**src/rtl/spi_adc_responder.sv**
```systemverilog
// SPI mode-0 responder that serves a zero-extended ADC sample MSB-first and captures
// a command word from MOSI. All SPI pins are oversampled in the clk domain.
module spi_adc_responder #(
  parameter int unsigned FRAME_BITS = 16,
  parameter int unsigned DATA_BITS  = 12,
  parameter int unsigned CMD_BITS   = 4
) (
  input  logic                 clk,
  input  logic                 rst_n,
  input  logic                 SCK,
  input  logic                 CS,
  input  logic                 MOSI,
  output logic                 MISO,
  input  logic [DATA_BITS-1:0] i_SAMPLE,
  input  logic                 i_SAMPLE_VALID,
  output logic [CMD_BITS-1:0]  o_CMD,
  output logic                 o_CMD_VALID,
  output logic                 o_ABORT,
  output logic                 o_BUSY
);

  localparam int unsigned       CntW    = $clog2(FRAME_BITS + 1);
  localparam logic [CntW-1:0]   CntLast = CntW'(FRAME_BITS);
  localparam logic [CntW-1:0]   CntCmd  = CntW'(CMD_BITS);

  typedef enum logic [1:0] {StIdle, StShift, StDone} state_e;

  state_e                r_state;
  state_e                w_state_d;
  logic [2:0]            r_sck_sync;
  logic [2:0]            r_cs_sync;
  logic [1:0]            r_mosi_sync;
  logic [DATA_BITS-1:0]  r_hold;
  logic [FRAME_BITS-1:0] r_shift;
  logic [CntW-1:0]       r_cnt;
  logic [CMD_BITS-1:0]   r_cmd;
  logic [CMD_BITS-1:0]   r_cmd_out;
  logic                  r_cmd_valid;
  logic                  r_abort;

  logic                  w_sck_rise;
  logic                  w_sck_fall;
  logic                  w_cs_fall;
  logic                  w_cs_rise;
  logic [CntW-1:0]       w_cnt_inc;
  logic [CMD_BITS:0]     w_cmd_ext;
  logic [CMD_BITS-1:0]   w_cmd_shift;
  logic [CMD_BITS-1:0]   w_cmd_final;
  logic [DATA_BITS-1:0]  w_load;
  logic                  w_frame_start;
  logic                  w_shift_active;
  logic                  w_frame_done;

  // Index 1 is the synchronized value; index 2 only serves edge detection.
  always_ff @(posedge clk or negedge rst_n) begin
    if (!rst_n) begin
      r_sck_sync  <= 3'b000;
      r_cs_sync   <= 3'b111;
      r_mosi_sync <= 2'b00;
    end else begin
      r_sck_sync  <= {r_sck_sync[1:0], SCK};
      r_cs_sync   <= {r_cs_sync[1:0], CS};
      r_mosi_sync <= {r_mosi_sync[0], MOSI};
    end
  end

  assign w_sck_rise = r_sck_sync[1] & ~r_sck_sync[2];
  assign w_sck_fall = ~r_sck_sync[1] & r_sck_sync[2];
  assign w_cs_rise  = r_cs_sync[1] & ~r_cs_sync[2];
  assign w_cs_fall  = ~r_cs_sync[1] & r_cs_sync[2];

  assign w_cnt_inc   = (r_cnt == CntLast) ? r_cnt : r_cnt + 1'b1;
  assign w_cmd_ext   = {r_cmd, r_mosi_sync[1]};
  assign w_cmd_shift = w_cmd_ext[CMD_BITS-1:0];
  assign w_cmd_final = (r_cnt < CntCmd) ? w_cmd_shift : r_cmd;
  // A strobe coincident with the CS fall is served immediately.
  assign w_load      = i_SAMPLE_VALID ? i_SAMPLE : r_hold;

  assign w_frame_start  = (r_state == StIdle) && w_cs_fall;
  assign w_shift_active = (r_state == StShift) && !w_cs_rise;
  assign w_frame_done   = w_shift_active && w_sck_rise && (w_cnt_inc == CntLast);

  always_ff @(posedge clk or negedge rst_n) begin
    if (!rst_n) begin
      r_state <= StIdle;
    end else begin
      r_state <= w_state_d;
    end
  end

  always_comb begin
    w_state_d = r_state;
    unique case (r_state)
      StIdle:  if (w_cs_fall) w_state_d = StShift;
      StShift: begin
        if (w_cs_rise) begin
          w_state_d = StIdle;
        end else if (w_frame_done) begin
          w_state_d = StDone;
        end
      end
      StDone:  if (w_cs_rise) w_state_d = StIdle;
      default: w_state_d = StIdle;
    endcase
  end

  always_comb begin
    MISO   = 1'b0;
    o_BUSY = (r_state != StIdle);
    if (r_state == StShift) begin
      MISO = r_shift[FRAME_BITS-1];
    end
  end

  always_ff @(posedge clk or negedge rst_n) begin
    if (!rst_n) begin
      r_hold      <= '0;
      r_shift     <= '0;
      r_cnt       <= '0;
      r_cmd       <= '0;
      r_cmd_out   <= '0;
      r_cmd_valid <= 1'b0;
      r_abort     <= 1'b0;
    end else begin
      r_cmd_valid <= w_frame_done;
      r_abort     <= (r_state == StShift) && w_cs_rise;
      if (i_SAMPLE_VALID) begin
        r_hold <= i_SAMPLE;
      end
      if (w_frame_start) begin
        r_shift <= FRAME_BITS'(w_load);
        r_cnt   <= '0;
        r_cmd   <= '0;
      end else if (w_shift_active) begin
        if (w_sck_rise) begin
          r_cnt <= w_cnt_inc;
          if (r_cnt < CntCmd) begin
            r_cmd <= w_cmd_shift;
          end
        end
        if (w_sck_fall) begin
          r_shift <= {r_shift[FRAME_BITS-2:0], 1'b0};
        end
      end
      if (w_frame_done) begin
        r_cmd_out <= w_cmd_final;
      end
    end
  end

  assign o_CMD       = r_cmd_out;
  assign o_CMD_VALID = r_cmd_valid;
  assign o_ABORT     = r_abort;

endmodule

```
**config.mk**
```make
export PLATFORM = asap7
export DESIGN_NAME = spi_adc_responder
export DESIGN_NICKNAME = d
export VERILOG_FILES = /design/src/rtl/spi_adc_responder.sv
export SDC_FILE = /design/constraint.sdc
export NUM_CORES = 1
export LEC_CHECK = 0
export ABC_AREA = 1
export BUFFER_PORTS_ARGS = -buffer_cell BUFx2_ASAP7_75t_R
export CAP_MARGIN = 20
export CORE_ASPECT_RATIO = 0.6
export CORE_MARGIN = 1.2
export CORE_UTILIZATION = 58
export CORNER = BC
export CTS_CLUSTER_DIAMETER = 10
export CTS_CLUSTER_SIZE = 28
export DETAILED_ROUTE_END_ITERATION = 10
export GPL_ROUTABILITY_DRIVEN = 0
export GPL_TIMING_DRIVEN = 0
export PLACE_DENSITY = 0.78
export SYNTH_ARGS = -nofsm -noshare
export SYNTH_HDL_FRONTEND = slang
export SYNTH_SLANG_ARGS = --single-unit
export TNS_END_PERCENT = 1
```
**constraint.sdc**
```tcl
# times in ps, capacitances in fF
create_clock -name clk -period 195 [get_ports clk]
set_input_delay 39 -clock clk [delete_from_list [all_inputs] [get_ports clk]]
set_output_delay 39 -clock clk [all_outputs]
set_load 2 [all_outputs]
```
==> results.cfg, run 1 <==
[place]
io_buffers = 24
dp_hpwl_um = 476
placedCellCount = 391
place_area_um2 = 45.8
pre_cts_ws_ps = 0.333

[timing]
fin_ws_ps = 3.50
finClkSkew_ps = 3.98
rsz0062_at_grt = true
hold_violations = 0
setup_viol = 0
post-route-period-util_pct = 98.2
drv_slew = 0
relSlewSlack_pct = 45.3
setup_tns_ps = 0
fmax_mhz = 5220
worst_pin_slew_ps = 175
timing.final.crit_period_ps = 191

[hold_path]
hold_path_class = input pin to flip-flop

[routing]
ant_nets = 0
drtIter0Drc = 75
firstDrtPassIters = 2
drc = 0
vias = 2553
wire_per_inst_um = 1.59
wl_um = 657
vias_per_cell = 6.20

[final_layout]
drive_above_1_share_pct = 27.6
final_util_pct = 72.0
fin_area_um2 = 47.8
final_cells = 412
syn_to_final_growth_pct = 18.2
diodes = 0
fin_nets = 383

[logic_synthesis]
synth_top_flop_cell = DFFASRHQNx1
synth_compound_area_share_pct = 18.1
synth_fa_ha_area_share_pct = 0
synth_comb_area_leader = simple AND/OR/NAND/NOR gates
yosysTopAreaCellShare_pct = 49.6
syn_area_per_cell_um2 = 0.150
async_flop_share_pct = 100
syn_area_um2 = 40.5
synth_top_cell_by_area = DFFASRHQNx1
yosysSeqAreaShare_pct = 49.6
synth.distinct_cells = 29
yosys_warnings = 1
ys_ff_latch = 53
synth_xor_area_share_pct = 0.793
synth.area.top_cells = DFFASRHQNx1 50%, NAND2x1 10%, OAI21x1 6.3%
synthCells = 269
yosys.area_share.simple_pct = 22.1

[setup_path]
crit_type = flip-flop to output pin
arrival_ps = 153
crit_path_start_kind = flip-flop
worstPathMaxFanout = 3
crit_path_end_kind = output pin
worst_ep_required_time_ps = 156

[clocking]
clock_tree.root_cell = BUFx4
htree_levels = 2
max-clock-path-buffers = 2
cts-buffers-inserted = 5
cts_num_sinks = 53
cts_tree = built
path_clk_slew_ps = 23
clock_latency_ps = 44

[global_route]
grt_util_all_layers_pct = 7.22
first_global_vias = 2215
gr-total-overflow = 0
grt_start_max_net_pins = 54
grt_pass1_wl_mm = 1.10

[floorplanning]
die_h_um = 8.87
core_area_um2 = 66.4
die_x_um = 13.2
core.rowCount = 23
ios = 26
initial_utilization_pct = 61.0
die_area_um2 = 117

[pwr]
p_int_mw = 0.728
power.density_mw_per_mm2 = 23500
leakage_nw = 22.9
ir_drop_mv = 12.7
switching_power_mw = 0.395
swShare_pct = 35.2
pwr-share-clk_pct = 20.7
pwr-share-comb_pct = 34.2
seqPwrFrac_pct = 45.1

[run_status]
outcome = finished, final reports clean

[flow_run]
cap_violations = 0
## path summary, 6_finish.rpt
path | from | end | depth (start not counted) | slack [ps]
hold reg to reg | r_cs_sync[0]$_DFF_PN1_ | r_cs_sync[1]$_DFF_PN1_ | 1 | 29
setup / recovery | r_state[0]$_DFFE_PN0P_ | MISO | 4 | 4
max in group asynchronous | rst_n | r_cs_sync[2]$_DFF_PN1_ | 1 | 99
min in group asynchronous | rst_n | r_cnt[0]$_DFFE_PN0P_ | 1 | 26
setup reg to reg | r_state[1]$_DFFE_PN0P_ | r_shift[4]$_DFFE_PN0P_ | 7 | 5
hold / removal | MOSI | r_mosi_sync[0]$_DFF_PN0_ | 2 | 2
## routing by layer
layer  GRT usage (%)  vias to the layer above  wire length [µm]
M2              20.6                     1406               302
M4              2.26                       15                72
M5              1.52                        0                13
M1                 -                      979                 -
M6                 0                        0                 0
M3              11.2                      153               269
M7                 0                        -                 0
## worst max-delay path, stage by stage (launching register included)
cell,delay [ps]
DFFASRHQNx1,52
INVx2,10
NAND2x1,18
NOR2x1,11
BUFx2,17
## power groups by stage
stage / combinational, mW / clock [mW] / sequential [mW]
5_1_grt: 0.406 / 0.247 / 0.512
3_3_place_gp: 0.358 / 0 / 0.515
3_5_place_dp: 0.359 / 0 / 0.517
6_report: 0.384 / 0.233 / 0.506
2_1_floorplan: 0.314 / 0 / 0.511
4_1_cts: 0.368 / 0.235 / 0.506
## logic make-up after synthesis
| family | after synthesis |
|---|---|
| buffers and inverters | 56 |
| XOR/XNOR | 2 |
| flip-flops | 53 |
| AND/OR/NAND/NOR | 91 |
| other | 1 |
| AO/OA/AOI/OAI | 66 |
## layout by cell type, fill, tap and decap left out, types with 12 or more instances in the layout
master / netlist / routed
BUFx2: 4 / 29
BUFx3: 2 / 12
DFFASRHQNx1: 53 / 53
INVx1: 30 / 29
INVx2: 12 / 13
NAND2x1: 48 / 48
NOR2x1: 25 / 25
OA21x2: 22 / 22
OAI21x1: 22 / 22
TIEHIx1: 1 / 53
## synth_stat cells, types with 2 or more instances
cell type,count
BUFx4f,2
OA21x2,22
OR4x1,2
BUFx6f,3
BUFx3,2
NAND2x1,48
INVx1,30
BUFx12f,2
INVx2,12
AO22x1,8
DFFASRHQNx1,53
AOI21x1,8
BUFx2,4
AO21x1,6
NOR3x1,6
NOR2x1,25
XOR2x2,2
OAI21x1,22
AND3x1,2
## through the flow
stage / hold WS [ps] / total power, mW
2_1_floorplan: 13.2 / 0.826
3_3_place_gp: 30.9 / 0.873
3_5_place_dp: 31.8 / 0.876
4_1_cts: 2.54 / 1.11
5_1_grt: 0.342 / 1.17
6_report: 2.44 / 1.12
## registers in the layout, summed over array words and instances (netlist names), 2 cells and up
signal,flops
r_cmd,4
r_shift,16
o_CMD,4
r_state,2
r_sck_sync,3
r_cnt,5
r_hold,12
r_cs_sync,3
r_mosi_sync,2
## layout make-up
cell class,count,area [µm²]
plain buffers,12,1.41
clock buffers,6,0.744
clock inverters,2,0.146
fillers,333,18.6
inverters,43,2.10
multi-input cells,159,16.6
flip-flops and latches,53,20.1
well taps,46,1.34
tie cells,53,2.32
repair buffers,38,3.09
## timing repair
action / CTS / global route
pin swaps: 1 / 2
hold buffers: 3 / 0
endpoints found under the hold margin: 3 / 0
setup buffers: 2 / 7
gates cloned: 0 / 2
endpoints found under the setup margin: 2 / 10
gates resized for setup: 1 / 4
No activity file was read; power rests on OpenSTA's default activity.
==> run 2: changes to the inputs <==
--- a/config.mk
+++ b/config.mk
@@ -17,6 +17,7 @@
 export DETAILED_ROUTE_END_ITERATION = 10
 export GPL_ROUTABILITY_DRIVEN = 0
 export GPL_TIMING_DRIVEN = 0
+export HOLD_SLACK_MARGIN = 12.0
 export PLACE_DENSITY = 0.78
 export SYNTH_ARGS = -nofsm -noshare
 export SYNTH_HDL_FRONTEND = slang
==> constraint.sdc (replaced) <==
# times in ps, capacitances in fF
create_clock -name clk -period 225 [get_ports clk]
set_input_delay 45 -clock clk [delete_from_list [all_inputs] [get_ports clk]]
set_output_delay 45 -clock clk [all_outputs]
set_load 2 [all_outputs]
==> run 2 against run 1 <==
Compared with the run above: die area stayed put; critical path type unchanged; clock skew hardly changed; critical endpoint unchanged; global-route usage about the same.
==> results.cfg, run 2 (synthesized netlist as in run 1, its figures left out) <==
[routing]
wl_m4_um = 80
vias = 2505
firstDrtPassIters = 2
vias_per_cell = 6.19
drtIter0Drc = 68
top_layer = M5
wl_m2_um = 287
wl_um = 635
ant_nets = 0
drc = 0
dr_wl_m3_um = 253
wire_per_inst_um = 1.57

[clocking]
path_clk_slew_ps = 22
post_cts_resize_count = 0
htree_levels = 2
clock_tree.root_cell = BUFx4
max-clock-path-buffers = 2
cts_num_sinks = 53
cts_tree = built
clock_latency_ps = 44
cts-buffers-inserted = 5
cts_setup_buffers = 0

[pwr]
seqPwrFrac_pct = 45.9
p_int_mw = 0.618
switching_power_mw = 0.336
leakage_nw = 22.1
power.density_mw_per_mm2 = 20200
pwr-share-comb_pct = 33.0
pwr-share-clk_pct = 21.1
swShare_pct = 35.3
ir_drop_mv = 10.9

[global_route]
first_global_vias = 2234
grt_pass1_wl_mm = 1.10
gr-total-overflow = 0
grt_start_max_net_pins = 54
grt_util_all_layers_pct = 7.19

[timing]
relSlewSlack_pct = 46.0
finClkSkew_ps = 4.00
drv_slew = 0
post-route-period-util_pct = 89.9
setup_viol = 0
rsz0062_at_grt = false
fin_ws_ps = 22.7
timing.final.crit_period_ps = 202
fmax_mhz = 4940
hold_violations = 0
setup_tns_ps = 0
worst_pin_slew_ps = 173

[setup_path]
worst_ep_required_time_ps = 180
worstPathMaxFanout = 3
arrival_ps = 157
crit_type = flip-flop to output pin
crit_path_start_kind = flip-flop
crit_path_end_kind = output pin

[floorplanning]
core_area_um2 = 66.4
die_x_um = 13.2
die_h_um = 8.87
ios = 26
initial_utilization_pct = 61.0
die_area_um2 = 117
core.rowCount = 23

[final_layout]
top_register = r_shift
most-common-layout-cells = 53 x DFFASRHQNx1, 53 x TIEHIx1, 48 x NAND2x1, 34 x BUFx2, 30 x INVx1
fin_nets = 376
diodes = 0
largest_reg_flops = 16
top_regs = r_shift (16), r_hold (12), r_cnt (5)
syn_to_final_growth_pct = 16.5
drive_above_1_share_pct = 25.9

[place]
pre_cts_ws_ps = 30.3
io_buffers = 24
dp_hpwl_um = 476

[run_status]
outcome = finished, final reports clean

[hold_path]
hold_path_class = input pin to flip-flop

[flow_run]
cap_violations = 0
run 2: cell type report:
cell class                      instances  area, µm²
Sequential cell                        53       20.1
Fill cell                             322       19.2
Multi-Input combinational cell        159       16.6
Tie cell                               53       2.32
Timing Repair Buffer                   30       2.19
Inverter                               43       2.08
Buffer                                 13       1.66
Tap cell                               46       1.34
Clock buffer                            6      0.744
Clock inverter                          2      0.146
run 2: final timing paths:
| kind | to | slack (ps) | start | cells past startpoint |
|---|---|---|---|---|
| max | MISO | 23 | r_state[0]$_DFFE_PN0P_ | 4 |
| min | r_hold[0]$_DFF_PN0_ | 15 | i_SAMPLE[0] | 2 |
| min reg2reg | r_cs_sync[1]$_DFF_PN1_ | 28 | r_cs_sync[0]$_DFF_PN1_ | 1 |
| max in group asynchronous | r_cs_sync[2]$_DFF_PN1_ | 124 | rst_n | 1 |
| min in group asynchronous | r_cnt[0]$_DFFE_PN0P_ | 33 | rst_n | 1 |
| max reg2reg | r_shift[10]$_DFFE_PN0P_ | 26 | r_state[0]$_DFFE_PN0P_ | 8 |
run 2: timing repair:
item / in CTS / in global routing
setup endpoints to repair: 0 / 0
endpoints found under the hold margin: 3 / 0
hold buffers: 6 / 0
run 2: routing by layer:
layer	GRT usage (%)	vias up
M1	-	965
M2	20.5	1369
M3	11.2	156
M4	2.26	15
M5	1.52	0
M6	0	0
M7	0	-
run 2: power by group through the flow:
stage / combinational, mW / clock (mW) / sequential, mW
global placement: 0.310 / 0 / 0.446
CTS: 0.316 / 0.204 / 0.439
floorplan: 0.272 / 0 / 0.443
detailed placement: 0.311 / 0 / 0.448
global route: 0.334 / 0.214 / 0.443
finish: 0.315 / 0.201 / 0.438
run 2: critical path, cell delays in order (launching register included):
cell and delay (ps):
DFFASRHQNx1 51, INVx1 15, NAND2x1 20, NOR2x1 11, BUFx2 17
run 2: per-stage QoR:
step | hold WS, ps | util [%] | cell area (µm²) | std cells | total power, mW
4_1_cts | 14.9 | 71.0 | 47.2 | 405 | 0.958
6_report | 14.8 | 71.0 | 47.2 | 405 | 0.954
3_3_place_gp | 30.9 | 69.0 | 45.8 | 391 | 0.756
2_1_floorplan | 19.2 | - | 42.7 | 321 | 0.715
5_1_grt | 14.3 | 71.0 | 47.2 | 405 | 0.991
3_5_place_dp | 31.8 | 69.0 | 45.8 | 391 | 0.759
==> run 3: changes to the inputs <==
--- a/config.mk
+++ b/config.mk
@@ -8,7 +8,6 @@
 export ABC_AREA = 1
 export BUFFER_PORTS_ARGS = -buffer_cell BUFx2_ASAP7_75t_R
 export CAP_MARGIN = 20
-export CORE_ASPECT_RATIO = 0.6
 export CORE_MARGIN = 1.2
 export CORE_UTILIZATION = 58
 export CORNER = BC
==> run 3 against run 2 <==
Compared with the run above: non-clock buffer count grew 1; critical path type unchanged; clock skew grew 0.19 ps; flip-flop and latch count is the same.
==> results.cfg, run 3 (synthesized netlist as in run 1, its figures left out) <==
[run_status]
outcome = finished, final reports clean

[pwr]
power.density_mw_per_mm2 = 19100
leakage_nw = 21.8
ir_drop_mv = 4.68
finalPower_mw = 0.903

[final_layout]
drive_above_1_share_pct = 26.1
top_regs = r_shift (16), r_hold (12), r_cnt (5)
fillers = 363
largest_reg_flops = 16
top_register = r_shift
fin_area_um2 = 47.4
most-common-layout-cells = 53 x DFFASRHQNx1, 53 x TIEHIx1, 48 x NAND2x1, 42 x BUFx2, 30 x INVx1
final_cells = 420
final_util_pct = 70.8
diodes = 0
fin_nets = 377
syn_to_final_growth_pct = 17.0

[clocking]
htree_levels = 2
cts_num_sinks = 53
clock_latency_ps = 42
max-clock-path-buffers = 2
clock_tree.root_cell = BUFx2
cts-buffers-inserted = 5
path_clk_slew_ps = 33
cts_tree = built

[floorplanning]
initial_utilization_pct = 60.5
ios = 26
core_area_um2 = 66.9
die_area_um2 = 116
core.rowCount = 30
die_x_um = 10.8
die_h_um = 10.8

[hold_path]
hold_path_class = input pin to flip-flop

[setup_path]
crit_family = flip-flops
worst_ep_required_time_ps = 180
crit_path_start_kind = flip-flop
critPathBufInv = 2
slowest_stage = DFFASRHQNx1
crit_chain = INVx1 -> NAND2x1 -> NOR2x1 -> BUFx2
max_stage_delay_ps = 54
crit_path_end_kind = output pin
worstPathMaxFanout = 3
crit_type = flip-flop to output pin
arrival_ps = 157

[global_route]
grt_pass1_wl_mm = 1.02
grt_start_max_net_pins = 54
first_global_vias = 2302
grt_util_all_layers_pct = 6.77
gr-total-overflow = 0

[timing]
finClkSkew_ps = 4.20
setup_viol = 0
hold_violations = 0
drv_slew = 0
timing.final.crit_period_ps = 202
fin_ws_ps = 22.7
hold_ws_ps = 21.9
setup_tns_ps = 0
rsz0062_at_grt = false
post-route-period-util_pct = 89.9
relSlewSlack_pct = 45.6
worst_pin_slew_ps = 174
fmax_mhz = 4940

[routing]
wire_per_inst_um = 1.36
vias = 2397
drtIter0Drc = 53
firstDrtPassIters = 3
vias_per_cell = 5.71
wl_um = 572
drc = 0
ant_nets = 0

[flow_run]
cap_violations = 0

[place]
place_area_um2 = 46.2
placedCellCount = 405
dp_hpwl_um = 434
io_buffers = 24
pre_cts_ws_ps = 30.7
-- run 3: report_power, final --
part	total, mW	leakage [nW]	internal (mW)	switching [mW]
Combinational	0.312	15.4	0.148	0.164
Clock	0.153	0.370	0.0448	0.108
Sequential	0.438	5.98	0.381	0.0564
-- run 3: worst min-delay path: stages --
cell,delay (ps)
BUFx2,10
BUFx2,12
BUFx2,12
-- run 3: path summary, 6_finish.rpt --
path                                                 end  cells past startpoint  slack (ps)              startpoint
worst max-delay path                                MISO                      4          23  r_state[0]$_DFFE_PN0P_
worst min-delay path            r_mosi_sync[0]$_DFF_PN0_                      3          22                    MOSI
worst max register to register   r_shift[10]$_DFFE_PN0P_                      8          25  r_state[0]$_DFFE_PN0P_
worst min register to register    r_cs_sync[1]$_DFF_PN1_                      1          32  r_cs_sync[0]$_DFF_PN1_
max in group asynchronous         r_cs_sync[2]$_DFF_PN1_                      1         122                   rst_n
min in group asynchronous           o_CMD[2]$_DFFE_PN0P_                      1          30                   rst_n
-- run 3: cell type report --
cell class / count / area [µm²] / area share [%]
sequential: 53 / 20.1 / 42.4
multi-input combinational: 159 / 16.6 / 35.0
tie: 53 / 2.32 / 4.90
timing repair buffer: 31 / 2.26 / 4.77
inverter: 43 / 2.08 / 4.40
tap: 60 / 1.75 / 3.69
buffer: 13 / 1.66 / 3.51
clock buffer: 7 / 0.510 / 1.08
clock inverter: 1 / 0.0875 / 0.185
-- run 3: layer usage --
metal | vias to the layer above | global-route usage (%) | wire length (µm)
M7 | - | 0 | 0
M6 | 0 | 0 | 0
M5 | 0 | 1.48 | 12
M4 | 11 | 2.17 | 51
M3 | 102 | 13.2 | 269
M2 | 1317 | 16.3 | 239
M1 | 967 | - | -
-- run 3: what timing repair did --
action / in CTS / in global routing
resized for setup: 0 / 0
setup buffers: 0 / 0
endpoints found under the hold margin: 3 / 1
hold buffers: 6 / 1
